--- src/rtl/l2_act_sequencer_pkg.sv ---
// Shared constants and FSM encoding for the layer-2 activation sequencer.
package l2_act_sequencer_pkg;

  localparam int N_HID     = 32;
  localparam int N_OUT     = 10;
  localparam int ACC_W     = 20;
  localparam int ACT_W     = 8;
  localparam int SHIFT_DEF = 7;
  localparam int W_ADDR_W  = 5;

  typedef enum logic [1:0] {
    ST_IDLE = 2'd0,
    ST_INIT = 2'd1,
    ST_RUN  = 2'd2,
    ST_DONE = 2'd3
  } state_e;

endpackage

--- src/rtl/l2_act_sequencer_relu_requant.sv ---
// ReLU followed by truncating right-shift and saturation to the int8 range 0..127.
module relu_requant
  import l2_act_sequencer_pkg::*;
#(
  parameter int SHIFT = SHIFT_DEF
) (
  input  logic signed [ACC_W-1:0] acc_i,
  output logic signed [ACT_W-1:0] act_o
);

  localparam logic signed [ACC_W-1:0] SAT_LIM = ACC_W'(127);

  logic signed [ACC_W-1:0] shifted_s;

  // Clamp negatives to zero, saturate large positives at 127
  always_comb begin
    shifted_s = acc_i >>> SHIFT;
    if (acc_i[ACC_W-1]) begin
      act_o = 8'sd0;
    end else if (shifted_s > SAT_LIM) begin
      act_o = 8'sd127;
    end else begin
      act_o = shifted_s[ACT_W-1:0];
    end
  end

endmodule

--- src/rtl/l2_act_sequencer.sv ---
// Sequences one layer-2 pass: bias load, N_HID prefetched MAC steps, then a done pulse.
module l2_act_sequencer
  import l2_act_sequencer_pkg::*;
#(
  parameter int SHIFT = SHIFT_DEF,
  parameter int N_HID = l2_act_sequencer_pkg::N_HID
) (
  input  logic                    clk,
  input  logic                    rst,
  input  logic                    start,
  input  logic signed [ACC_W-1:0] l1_acc [N_HID],
  output logic                    mac_clr,
  output logic                    mac_init_bias,
  output logic                    mac_en,
  output logic signed [ACT_W-1:0] activation,
  output logic [W_ADDR_W-1:0]     w_addr,
  output logic                    busy,
  output logic                    done
);

  localparam int              CNT_W    = (N_HID > 1) ? $clog2(N_HID) : 1;
  localparam logic [CNT_W-1:0] CNT_LAST = CNT_W'(N_HID - 1);

  state_e                  state_q, state_d;
  logic [CNT_W-1:0]        cnt_q, cnt_d;
  logic                    rst_prev_q;
  logic                    clr_q;
  logic                    accept_s;
  logic signed [ACT_W-1:0] act_req_s [N_HID];
  logic signed [ACT_W-1:0] act_buf_q [N_HID];

  for (genvar g = 0; g < N_HID; g++) begin : g_rq
    relu_requant #(.SHIFT(SHIFT)) u_rq (
      .acc_i (l1_acc[g]),
      .act_o (act_req_s[g])
    );
  end

  assign accept_s = (state_q == ST_IDLE) && start;

  // State, step counter and the one-shot accumulator clear after reset release
  always_ff @(posedge clk) begin
    if (rst) begin
      state_q <= ST_IDLE;
      cnt_q   <= '0;
      clr_q   <= 1'b0;
    end else begin
      state_q <= state_d;
      cnt_q   <= cnt_d;
      clr_q   <= rst_prev_q;
    end
    rst_prev_q <= rst;
  end

  // Activation buffer loads only on an accepted start
  always_ff @(posedge clk) begin
    if (rst) begin
      act_buf_q <= '{default: '0};
    end else if (accept_s) begin
      act_buf_q <= act_req_s;
    end else begin
      act_buf_q <= act_buf_q;
    end
  end

  // Next-state and counter logic
  always_comb begin
    state_d = state_q;
    cnt_d   = cnt_q;
    case (state_q)
      ST_IDLE: begin
        cnt_d = '0;
        if (start) begin
          state_d = ST_INIT;
        end else begin
          state_d = ST_IDLE;
        end
      end
      ST_INIT: begin
        state_d = ST_RUN;
        cnt_d   = '0;
      end
      ST_RUN: begin
        if (cnt_q == CNT_LAST) begin
          state_d = ST_DONE;
          cnt_d   = '0;
        end else begin
          state_d = ST_RUN;
          cnt_d   = cnt_q + CNT_W'(1);
        end
      end
      ST_DONE: begin
        state_d = ST_IDLE;
        cnt_d   = '0;
      end
      default: begin
        state_d = ST_IDLE;
        cnt_d   = '0;
      end
    endcase
  end

  // Output decode; w_addr runs one row ahead to cover the ROM read latency
  always_comb begin
    mac_clr       = 1'b0;
    mac_init_bias = 1'b0;
    mac_en        = 1'b0;
    activation    = 8'sd0;
    w_addr        = '0;
    busy          = 1'b1;
    done          = 1'b0;
    case (state_q)
      ST_IDLE: begin
        busy    = 1'b0;
        mac_clr = clr_q;
      end
      ST_INIT: begin
        mac_init_bias = 1'b1;
      end
      ST_RUN: begin
        mac_en     = 1'b1;
        activation = act_buf_q[cnt_q];
        if (cnt_q == CNT_LAST) begin
          w_addr = '0;
        end else begin
          w_addr = W_ADDR_W'(cnt_q + CNT_W'(1));
        end
      end
      ST_DONE: begin
        done = 1'b1;
      end
      default: begin
        busy = 1'b0;
      end
    endcase
  end

endmodule

--- config.mk ---
export PLATFORM = asap7
export DESIGN_NAME = l2_act_sequencer
export DESIGN_NICKNAME = d
export VERILOG_FILES = /design/src/rtl/l2_act_sequencer_pkg.sv /design/src/rtl/l2_act_sequencer_relu_requant.sv /design/src/rtl/l2_act_sequencer.sv
export SDC_FILE = /design/constraint.sdc
export NUM_CORES = 1
export LEC_CHECK = 0
export BUFFER_PORTS_ARGS = -buffer_cell BUFx2_ASAP7_75t_R
export CORE_UTILIZATION = 43
export CORNER = TC
export CTS_CLUSTER_SIZE = 25
export DETAILED_ROUTE_END_ITERATION = 8
export PLACE_DENSITY = 0.8
export RECOVER_POWER = 100
export SLEW_MARGIN = 20
export SYNTH_ARGS = -nofsm -noshare
export SYNTH_HDL_FRONTEND = slang
export SYNTH_HIERARCHICAL = 1
export SYNTH_MINIMUM_KEEP_SIZE = 0
export SYNTH_SLANG_ARGS = --single-unit
--- constraint.sdc ---
# times in ps, capacitances in fF
create_clock -name clk -period 330 [get_ports clk]
set_input_delay 49.5 -clock clk [delete_from_list [all_inputs] [get_ports clk]]
set_output_delay 49.5 -clock clk [all_outputs]
set_load 2 [all_outputs]
==> key figures, run 1 <==
Run status
  – Status: complete, but fails checks
  – Failing checks: setup timing

Timing
  – Period utilization: 1.34
  – RSZ-0062 raised after global routing: yes
  – Worst Tran Pin Value: 149 ps
  – Max-slew violation count: 0
  – Worst Clk Skew: 10.6 ps
  – Max Freq: 2260 MHz
  – Fin Setup TNS: -1144 ps
  – Min Tclk post-route: 443 ps
  – Max_slew headroom: 0.533
  – Final Setup Violations: 24
  – Final worst slack: -113 ps
  – Hold Violations, Final: 0
  – Hold Slack: 8.33 ps

Floorplanning
  – Initial core utilization: 0.436
  – I/O pin count: 661
  – Die area: 582 um2
  – Rows: 81
  – Core ar.: 483 um2
  – Die height: 24.1 um
  – Die width: 24.1 um

Clock tree
  – Clock slew at reported path FFs: 18 ps
  – CTS max path bufs: 3
  – Htree depth: 1
  – CTS buffer count: 16
  – Clk root buf: BUFx8
  – Skew-Pair Late Insertion Delay: 88 ps
  – Clock Sinks: 265
  – CTS tree: built

GRT
  – First-pass GRT wire length: 8.21 mm
  – GRT Overall Usage: 0.109
  – Largest net degree at the start of global routing: 77
  – Vias in the first global route: 15.5k
  – Global route overflow: 0

Hold path
  – Worst hold path type: input pin to flip-flop
  – Hold Crit Start: rst

Synth
  – Synth warn: 64
  – Synthesized area: 210 um2
  – Distinct cell type count after synthesis: 25
  – Simple-Gate Fraction of Synth Area: 0.192
  – Post-synthesis compound-gate area fraction: 0.361
  – Mapped Nets: 2287
  – Syn Inst Count: 1644
  – Register area share after synthesis: 0.367
  – Largest family of logic cells by synthesized area: compound AO/OA/AOI/OAI gates
  – Adder-cell share of the synthesized area: 0
  – Flops & latches, synth: 265
  – Xor/xnor cell area share of the yosys netlist: 0.00159
  – Synthesized area per cell: 0.128 um2

Routing
  – WL M4: 635 um
  – WL final: 5.53 mm
  – Routed length per instance: 2.55 um
  – Initial DRC count: 411
  – Post-route antenna net violation count: 0
  – Wl on M2: 2.11 mm
  – Detailed-route DRC error count: 0
  – Via count: 16.8k
  – Routed wl M3: 2.50 mm
  – Vias/cell: 7.76
  – DRT Pass-1 Iters: 4

Placement
  – Worst slack, placed: -25.3 ps
  – Final RePlAce weighted congestion: 0.589
  – DP Area: 239 um2
  – I/O Buffers: 436
  – DP HPWL: 4.11 mm

Finish
  – Post-layout util: 0.516
  – FILL cells: 2427
  – Commonest non-fill, non-tap cell in the layout: BUFx2
  – Layout Nets: 2639
  – Layout area overhead: 18.4%
  – Antenna diodes: 0
  – Most frequent cells in the layout: BUFx2 (443), DFFHQNx1 (264), NAND2x1 (261)
  – Fraction of layout cells with a size suffix above 1: 0.606
  – Post-route cell area: 249 um2

Critical path
  – Req. time, crit path: 281 ps
  – Crit path DAT: 393 ps
  – Crit path from: cnt_q[0]
  – Critical path class: flip-flop to primary output
  – Critical Path Start Type: flip-flop
  – Worst setup EP type: primary output
  – Critical R2R Launch: state_q[1]
  – CP max FO: 29

Pwr
  – Worst VDD drop: 7370 uV
  – Pwr per Cell Area: 9890 nW/um2
  – Pleak: 221 nW

Run
  – Max-Cap Viols: 0
==> metal layers <==
metal  global-route usage  up-vias  share of wire
M1                      -     6547              -
M2                  0.253     8882           0.38
M3                  0.209     1147           0.45
M4                 0.0403      245           0.11
M5                 0.0331        0          0.053
M6                      0        0              0
M7                      0        -              0
==> Yosys cell counts, drive strengths merged <==
| library cell | number | area, um2 |
|---|---|---|
| AND3 | 4 | 0.350 |
| OR3 | 4 | 0.350 |
| TIELO | 32 | 1.40 |
| AND2 | 136 | 12.0 |
| OR2 | 3 | 0.262 |
| AOI21 | 9 | 1.05 |
| OA33 | 16 | 2.33 |
| NAND2 | 261 | 22.8 |
| INV | 42 | 1.87 |
| NOR2 | 5 | 0.437 |
| DFFHQN | 265 | 77.3 |
| OA21 | 225 | 23.0 |
| XOR2 | 1 | 0.160 |
| OR5 | 32 | 4.20 |
| AO21 | 129 | 11.3 |
| AO22 | 64 | 8.40 |
| OA211 | 256 | 29.9 |
| BUF | 159 | 13.2 |
| XNOR2 | 1 | 0.175 |
==> critical path, stage by stage (launching register included) <==
cell and delay [ps]:
DFFHQNx3 68, BUFx6f 23, BUFx12f 20, INVx11 14, BUFx12f 24, AO21x1 27, AO22x1 34, OA33x2 41
AOI21x1 14, BUFx3 24
==> where the power goes <==
part,switching (W),leakage [nW],internal [W],total [W]
sequential,0.0000613,60.1,0.00107,0.00113
combinational,0.000244,151,0.000356,0.000600
clock,0.000338,9.84,0.000394,0.000732
==> stage by stage <==
stage          power (W)  instances
4_1_cts          0.00247       2164
3_5_place_dp     0.00174       2125
3_3_place_gp     0.00174       2125
6_report         0.00246       2167
2_1_floorplan    0.00162       1644
5_1_grt          0.00253       2167
==> final timing paths <==
| check | to | slack [ps] | cells after the start |
|---|---|---|---|
| setup reg to reg | act_buf_q[125] | -5 | 6 |
| hold reg to reg | clr_q | 50 | 1 |
| hold / removal | cnt_q[4] | 8 | 4 |
| setup / recovery | activation[3] | -113 | 9 |
==> repair_timing <==
| item | 4_1_cts | 5_1_grt |
|---|---|---|
| endpoints found under the setup margin | 12 | 12 |
| gates cloned | 6 | 3 |
| hold endpoints to repair | 4 | 0 |
| setup buffers | 4 | 0 |
| pin swaps | 13 | 12 |
| resized for setup | 74 | 7 |
| hold buffers | 2 | 0 |
==> sequential cells by signal, summed over array words and instances, names as in the netlist <==
name / flops
clr_q: 1
state_q: 2
rst_prev_q: 1
act_buf_q: 256
cnt_q: 5
==> layout make-up <==
| class | instances | area [um2] | area share |
|---|---|---|---|
| Multi-Input combinational cell | 1146 | 117 | 0.470 |
| Sequential cell | 265 | 77.3 | 0.310 |
| Timing Repair Buffer | 493 | 40.1 | 0.161 |
| Clock buffer | 23 | 6.12 | 0.0246 |
| Tap cell | 162 | 4.72 | 0.0190 |
| Inverter | 42 | 2.03 | 0.00814 |
| Tie cell | 32 | 1.40 | 0.00562 |
| Clock inverter | 4 | 0.321 | 0.00129 |
==> cell families after synthesis <==
family,after synthesis
and+or+nand+nor,445
AOI/OAI and AO/OA,699
other,32
xor gates and xnor gates,2
buffers and inverters,201
DFF,265
No activity file was read; power rests on OpenSTA's default activity.
==> run 2: changes to the inputs <==
Settings changed: PLACE_DENSITY 0.8 to 0.79.
==> key figures, run 2 (synthesized netlist as in run 1, its figures left out) <==
Run status
  – Failing checks: setup timing
  – Status: complete, but fails checks

Critical path
  – Critical R2R Capture: act_buf_q[137]
  – Family with the most delay on the worst path: compound AO/OA/AOI/OAI gates
  – CP endpoint: activation[1]
  – Crit path DAT: 386 ps (-8 ps)
  – Crit path buf inv count: 3 (-2)
  – Critical Path Start Type: flip-flop
  – Reg2reg setup slack: 17 ps (+22 ps)
  – R2R depth: 6 (unchanged)
  – Req. time, crit path: 281 ps (about the same)
  – CP max FO: 12 (-59%)
  – Critical path class: flip-flop to primary output
  – Worst setup EP type: primary output
  – Worst path cell trace: BUFx6f, BUFx12f, AND2x2, AO21x1, AO22x1, OA33x2, AOI21x1, BUFx3
  – CP peak stage delay: 77 ps (+10 ps)
  – Crit path from: cnt_q[0]
  – Critical R2R Launch: state_q[1]
  – Crit. path cell count: 8 (-1)
  – CP max stage cell: DFFHQNx3

Timing
  – Max Freq: 2300 MHz (+1.7%)
  – Hold Violations, Final: 0 (unchanged)
  – Period utilization: 1.32 (-0.0229)
  – Worst Clk Skew: 9.87 ps (-0.765 ps)
  – RSZ-0062 raised after global routing: yes
  – Worst Tran Pin Value: 120 ps (-28.9 ps)
  – Max_slew headroom: 0.624 (+0.0904)
  – Hold Slack: 13.0 ps (+4.63 ps)
  – Min Tclk post-route: 435 ps (-7.55 ps)
  – Final worst slack: -105 ps (+7.55 ps)
  – Final Setup Violations: 12 (-50%)
  – Max-slew violation count: 0 (unchanged)

Finish
  – Register with the most flip-flops: act_buf_q
  – Post-route cell area: 253 um2 (+1.4%)
  – Most frequent cells in the layout: BUFx2 (430), DFFHQNx1 (264), NAND2x1 (261)
  – Layout Nets: 2645 (+0.23%)
  – Antenna diodes: 0 (unchanged)
  – Number of flip-flops in the largest register: 256 (unchanged)
  – Commonest non-fill, non-tap cell in the layout: BUFx2
  – Top flop regs: act_buf_q: 256 flops, cnt_q: 5 flops, state_q: 2 flops
  – FILL cells: 2412 (-0.62%)
  – Layout area overhead: 20.0%
  – Fraction of layout cells with a size suffix above 1: 0.612 (+0.00565)

Routing
  – Vias/cell: 7.79 (+0.41%)
  – Detailed-route DRC error count: 0 (unchanged)
  – Post-route antenna net violation count: 0 (unchanged)
  – WL final: 5.57 mm (+0.74%)
  – Initial DRC count: 383 (-6.8%)
  – WL M4: 604 um (-4.9%)
  – Routed length per instance: 2.56 um (+0.46%)
  – Wl on M2: 2.12 mm (+0.71%)
  – Routed wl M3: 2.56 mm (+2.4%)
  – DRT Pass-1 Iters: 4 (unchanged)
  – Via count: 16.9k (+0.68%)

Placement
  – Final RePlAce weighted congestion: 0.592 (+0.61%)
  – I/O Buffers: 436 (unchanged)
  – DP Area: 240 um2 (+0.38%)
  – DP HPWL: 4.09 mm (-0.33%)
  – Worst slack, placed: -18.6 ps (+6.72 ps)

Floorplanning
  – I/O pin count: 661 (unchanged)
  – Initial core utilization: 0.436 (unchanged)
  – Die width: 24.1 um (unchanged)
  – Die height: 24.1 um (unchanged)
  – Die area: 582 um2 (unchanged)
  – Core ar.: 483 um2 (unchanged)
  – Rows: 81 (unchanged)

Pwr
  – Overall power: 0.00250 W (+1.3%)
  – Worst VDD drop: 6040 uV (-18%)
  – Pwr per Cell Area: 9880 nW/um2 (about the same)
  – Pleak: 228 nW (+3.0%)

Hold path
  – Worst hold path type: input pin to flip-flop
  – Worst Hold Depth: 3 (-1)

GRT
  – GR Util M3: 0.211 (+0.00132)
  – First-pass GRT wire length: 8.24 mm (+0.40%)
  – GRT Overall Usage: 0.109 (-0.000173)
  – Grt M2 use: 0.255 (+0.00210)
  – Global route overflow: 0 (unchanged)
  – M4 usage in global routing: 0.0352 (-0.00504)
  – GRT busiest layer: M2
  – Largest net degree at the start of global routing: 59 (-23%)
  – Vias in the first global route: 15.8k (+1.9%)

Run
  – Max-Cap Viols: 0 (unchanged)

Clock tree
  – Skew-Pair Late Insertion Delay: 89 ps (about the same)
  – Clock Sinks: 265 (unchanged)
  – Clock slew at reported path FFs: 18 ps (about the same)
  – Clk root buf: BUFx8
  – Htree depth: 1 (unchanged)
  – CTS tree: built
  – CTS buffer count: 16 (unchanged)
  – CTS max path bufs: 3 (unchanged)
run 2: cell types whose count changed in the layout (fill, tap and decap cells not counted), moves of 7 or more:
cell | previous run | this run
AND2x2 | 133 | 126
AND2x4 | 3 | 10
AO22x1 | 40 | 32
AO22x2 | 24 | 32
BUFx2 | 443 | 430
BUFx6f | 8 | 26
run 2: power breakdown:
group	internal, W	total (W)	switching (W)
Combinational	0.000366	0.000614	0.000247
Clock	0.000399	0.000750	0.000352
Sequential	0.00107	0.00113	0.0000616
Total	0.00183	0.00250	0.000661
run 2: area by class of cell:
cell class / instances / area (um2) / area share
Tap cell: 162 / 4.72 / 0.0187
Sequential cell: 265 / 77.3 / 0.306
Clock buffer: 22 / 6.04 / 0.0239
Multi-Input combinational cell: 1146 / 118 / 0.466
Timing Repair Buffer: 499 / 42.3 / 0.167
Clock inverter: 5 / 1.20 / 0.00473
Inverter: 42 / 1.98 / 0.00785
Tie cell: 32 / 1.40 / 0.00554
run 2: worst min-delay path by stage:
stage | start | to | slack (ps)
2_1_floorplan | rst | rst_prev_q | 39
3_3_place_gp | rst_prev_q | clr_q | 49
3_5_place_dp | rst_prev_q | clr_q | 51
4_1_cts | l1_acc[32] | act_buf_q[13] | 8
5_1_grt | l1_acc[350] | act_buf_q[139] | 7
6_report | l1_acc[610] | act_buf_q[243] | 13
run 2: repair_timing:
| action | in CTS | in global routing |
|---|---|---|
| setup endpoints to repair | 12 | 12 |
| cloned | 5 | 9 |
| setup buffers | 0 | 4 |
| endpoints found under the hold margin | 4 | 0 |
| resized for setup | 56 | 35 |
| pin swaps | 15 | 26 |
| hold buffers | 3 | 0 |
run 2: through the flow:
stage / TNS (ps) / util / std cells
2_1_floorplan: 0 / - / 1644
3_3_place_gp: -105 / 0.496 / 2126
3_5_place_dp: -120 / 0.496 / 2126
4_1_cts: -1048 / 0.516 / 2161
5_1_grt: -1157 / 0.523 / 2173
6_report: -1033 / 0.523 / 2173
run 2: routing by layer:
layer  vias up  share of wire
M4         234           0.11
M1        6559              -
M2        9000           0.38
M5           0          0.052
M7           -              0
M3        1143           0.46
M6           0              0
run 2: tightest hold or removal path, stage by stage:
cell     delay, ps
BUFx2           15
OA21x2          22
OA211x2         30
==> run 3: changes to the inputs <==
==> constraint.sdc (replaced) <==
# times in ps, capacitances in fF
create_clock -name clk -period 530 [get_ports clk]
set_input_delay 159 -clock clk [delete_from_list [all_inputs] [get_ports clk]]
set_output_delay 159 -clock clk [all_outputs]
set_load 2 [all_outputs]
==> key figures, run 3 (synthesized netlist as in run 1, its figures left out) <==
Run status
  – Status: complete, but fails checks
  – Failing checks: capacitance limit, slew limit, setup timing

Clock tree
  – Clock slew at reported path FFs: 17 ps (about the same)
  – CTS max path bufs: 3 (unchanged)
  – CTS buffer count: 16 (unchanged)
  – Cts hold-fix bufs: 0 (-3)
  – Clk root buf: BUFx8
  – Htree depth: 1 (unchanged)
  – Skew-Pair Late Insertion Delay: 85 ps (-4 ps)
  – Clock Sinks: 265 (unchanged)
  – CTS tree: built

Routing
  – Wl on M2: 2.16 mm (+1.5%)
  – Detailed-route DRC error count: 0 (unchanged)
  – WL M4: 601 um (-0.50%)
  – Routed wl M3: 2.45 mm (-4.3%)
  – DRT Pass-1 Iters: 6 (+2)
  – Routed length per instance: 2.56 um (-0.11%)
  – Initial DRC count: 456 (+19%)
  – WL final: 5.52 mm (-0.93%)
  – Vias/cell: 7.84 (+0.58%)
  – Via count: 16.9k (-0.25%)
  – Post-route antenna net violation count: 0 (unchanged)

Critical path
  – Critical Path Start Type: flip-flop
  – Critical path class: flip-flop to primary output
  – Crit path DAT: 396 ps (+11 ps)
  – Worst setup EP type: primary output
  – Req. time, crit path: 371 ps (+90 ps)
  – CP max FO: 31 (+19)

Floorplanning
  – Rows: 81 (unchanged)
  – Die height: 24.1 um (unchanged)
  – I/O pin count: 661 (unchanged)
  – Die area: 582 um2 (unchanged)
  – Core ar.: 483 um2 (unchanged)
  – Die width: 24.1 um (unchanged)
  – Initial core utilization: 0.436 (unchanged)

Finish
  – FILL cells: 2322 (-3.7%)
  – Layout Nets: 2629 (-0.60%)
  – Most frequent cells in the layout: BUFx2 (430), DFFHQNx1 (264), NAND2x1 (261)
  – Antenna diodes: 0 (unchanged)
  – Fraction of layout cells with a size suffix above 1: 0.602 (-0.0100)
  – Post-route cell area: 249 um2 (-1.4%)
  – Number of flip-flops in the largest register: 256 (unchanged)
  – Commonest non-fill, non-tap cell in the layout: BUFx2
  – Register with the most flip-flops: act_buf_q
  – Layout area overhead: 18.4%
  – Top flop regs: act_buf_q: 256 flops, cnt_q: 5 flops, state_q: 2 flops

Timing
  – Hold Violations, Final: 0 (unchanged)
  – Period utilization: 1.05
  – Final Setup Violations: 8 (-4)
  – RSZ-0062 raised after global routing: yes
  – Worst Tran Pin Value: 603 ps (+483 ps)
  – Final worst slack: -25.2 ps (+80.0 ps)
  – Worst Clk Skew: 7.69 ps (-2.19 ps)
  – Max_slew headroom: -0.886 (-1.51)
  – Max-slew violation count: 96 (+96)
  – Max Freq: 1800 MHz
  – Min Tclk post-route: 555 ps

Pwr
  – Pwr per Cell Area: 6140 nW/um2 (-38%)
  – Pleak: 221 nW (-3.1%)
  – Worst VDD drop: 4720 uV (-22%)

GRT
  – First-pass GRT wire length: 8.18 mm (-0.78%)
  – Largest net degree at the start of global routing: 100 (+69%)
  – GRT Overall Usage: 0.108 (-0.00108)
  – Vias in the first global route: 15.6k (-1.2%)
  – Global route overflow: 0 (unchanged)

Placement
  – DP HPWL: 4.00 mm (-2.2%)
  – I/O Buffers: 436 (unchanged)
  – DP Area: 237 um2 (-0.95%)
  – Final RePlAce weighted congestion: 0.595 (+0.47%)
  – Worst slack, placed: 42.2 ps (+60.8 ps)

Hold path
  – Worst hold path type: flip-flop to flip-flop

Run
  – Max-Cap Viols: 1 (+1)
## run 3: changes by cell type in the layout (fill, tap and decap cells not counted), moves of 3 or more
cell	delta
BUFx3	-4
AO22x2	-11
BUFx10	+3
BUFx24	-3
BUFx6f	-9
AO22x1	+11
## run 3: cell type report
class | instances | area, um2 | area share
Clock buffer | 23 | 5.93 | 0.0238
Clock inverter | 2 | 0.452 | 0.00181
Inverter | 42 | 2.23 | 0.00896
Multi-Input combinational cell | 1146 | 118 | 0.472
Sequential cell | 265 | 77.3 | 0.310
Tap cell | 162 | 4.72 | 0.0190
Tie cell | 32 | 1.40 | 0.00562
Timing Repair Buffer | 482 | 39.3 | 0.158
Timing Repair inverter | 1 | 0.117 | 0.000468
## run 3: repair_timing
item / 4_1_cts / 5_1_grt
gates cloned: 5 / 8
pin swaps: 7 / 7
setup buffers: 2 / 1
setup endpoints to repair: 8 / 8
gates resized for setup: 49 / 43
## run 3: path summary, 6_finish.rpt
path / from / endpoint / slack [ps] / depth (start not counted)
setup / recovery: cnt_q[0] / activation[5] / -25 / 8
hold / removal: rst_prev_q / clr_q / 49 / 1
setup reg to reg: state_q[0] / act_buf_q[92] / 182 / 5
hold reg to reg: rst_prev_q / clr_q / 49 / 1
## run 3: power breakdown
group | switching [W] | leakage, nW | total [W] | internal, W
clock network | 0.000210 | 9.44 | 0.000446 | 0.000236
registers | 0.0000386 | 60.1 | 0.000705 | 0.000666
logic | 0.000152 | 151 | 0.000378 | 0.000225
total | 0.000401 | 221 | 0.00153 | 0.00113
## run 3: per-layer routing
metal  vias to the layer above  global-route usage  part of all wire
M3                        1151               0.202              0.44
M7                           -                   0                 0
M1                        6525                   -                 -
M2                        8954               0.258              0.39
M4                         259              0.0344              0.11
M6                           2                   0                 0
M5                           2              0.0364             0.057
## run 3: metrics by stage
step | hold WS, ps | power [W] | std cells | utilization | TNS [ps]
after detailed placement | 49.4 | 0.00108 | 2114 | 0.492 | 0
after global placement | 49.4 | 0.00108 | 2114 | 0.492 | 0
final | 49.2 | 0.00153 | 2155 | 0.516 | -163
after CTS | 49.8 | 0.00152 | 2146 | 0.511 | -97.9
after floorplan | 47.7 | 0.00101 | 1644 | - | 0
after global routing | 52.3 | 0.00157 | 2155 | 0.516 | -239
## run 3: worst max-delay path: stages (launching register included)
cell	delay, ps
DFFHQNx3	80
BUFx12f	29
BUFx12f	21
AND2x2	31
AO21x1	22
AO22x1	32
OA33x2	40
AOI21x1	14
BUFx3	27
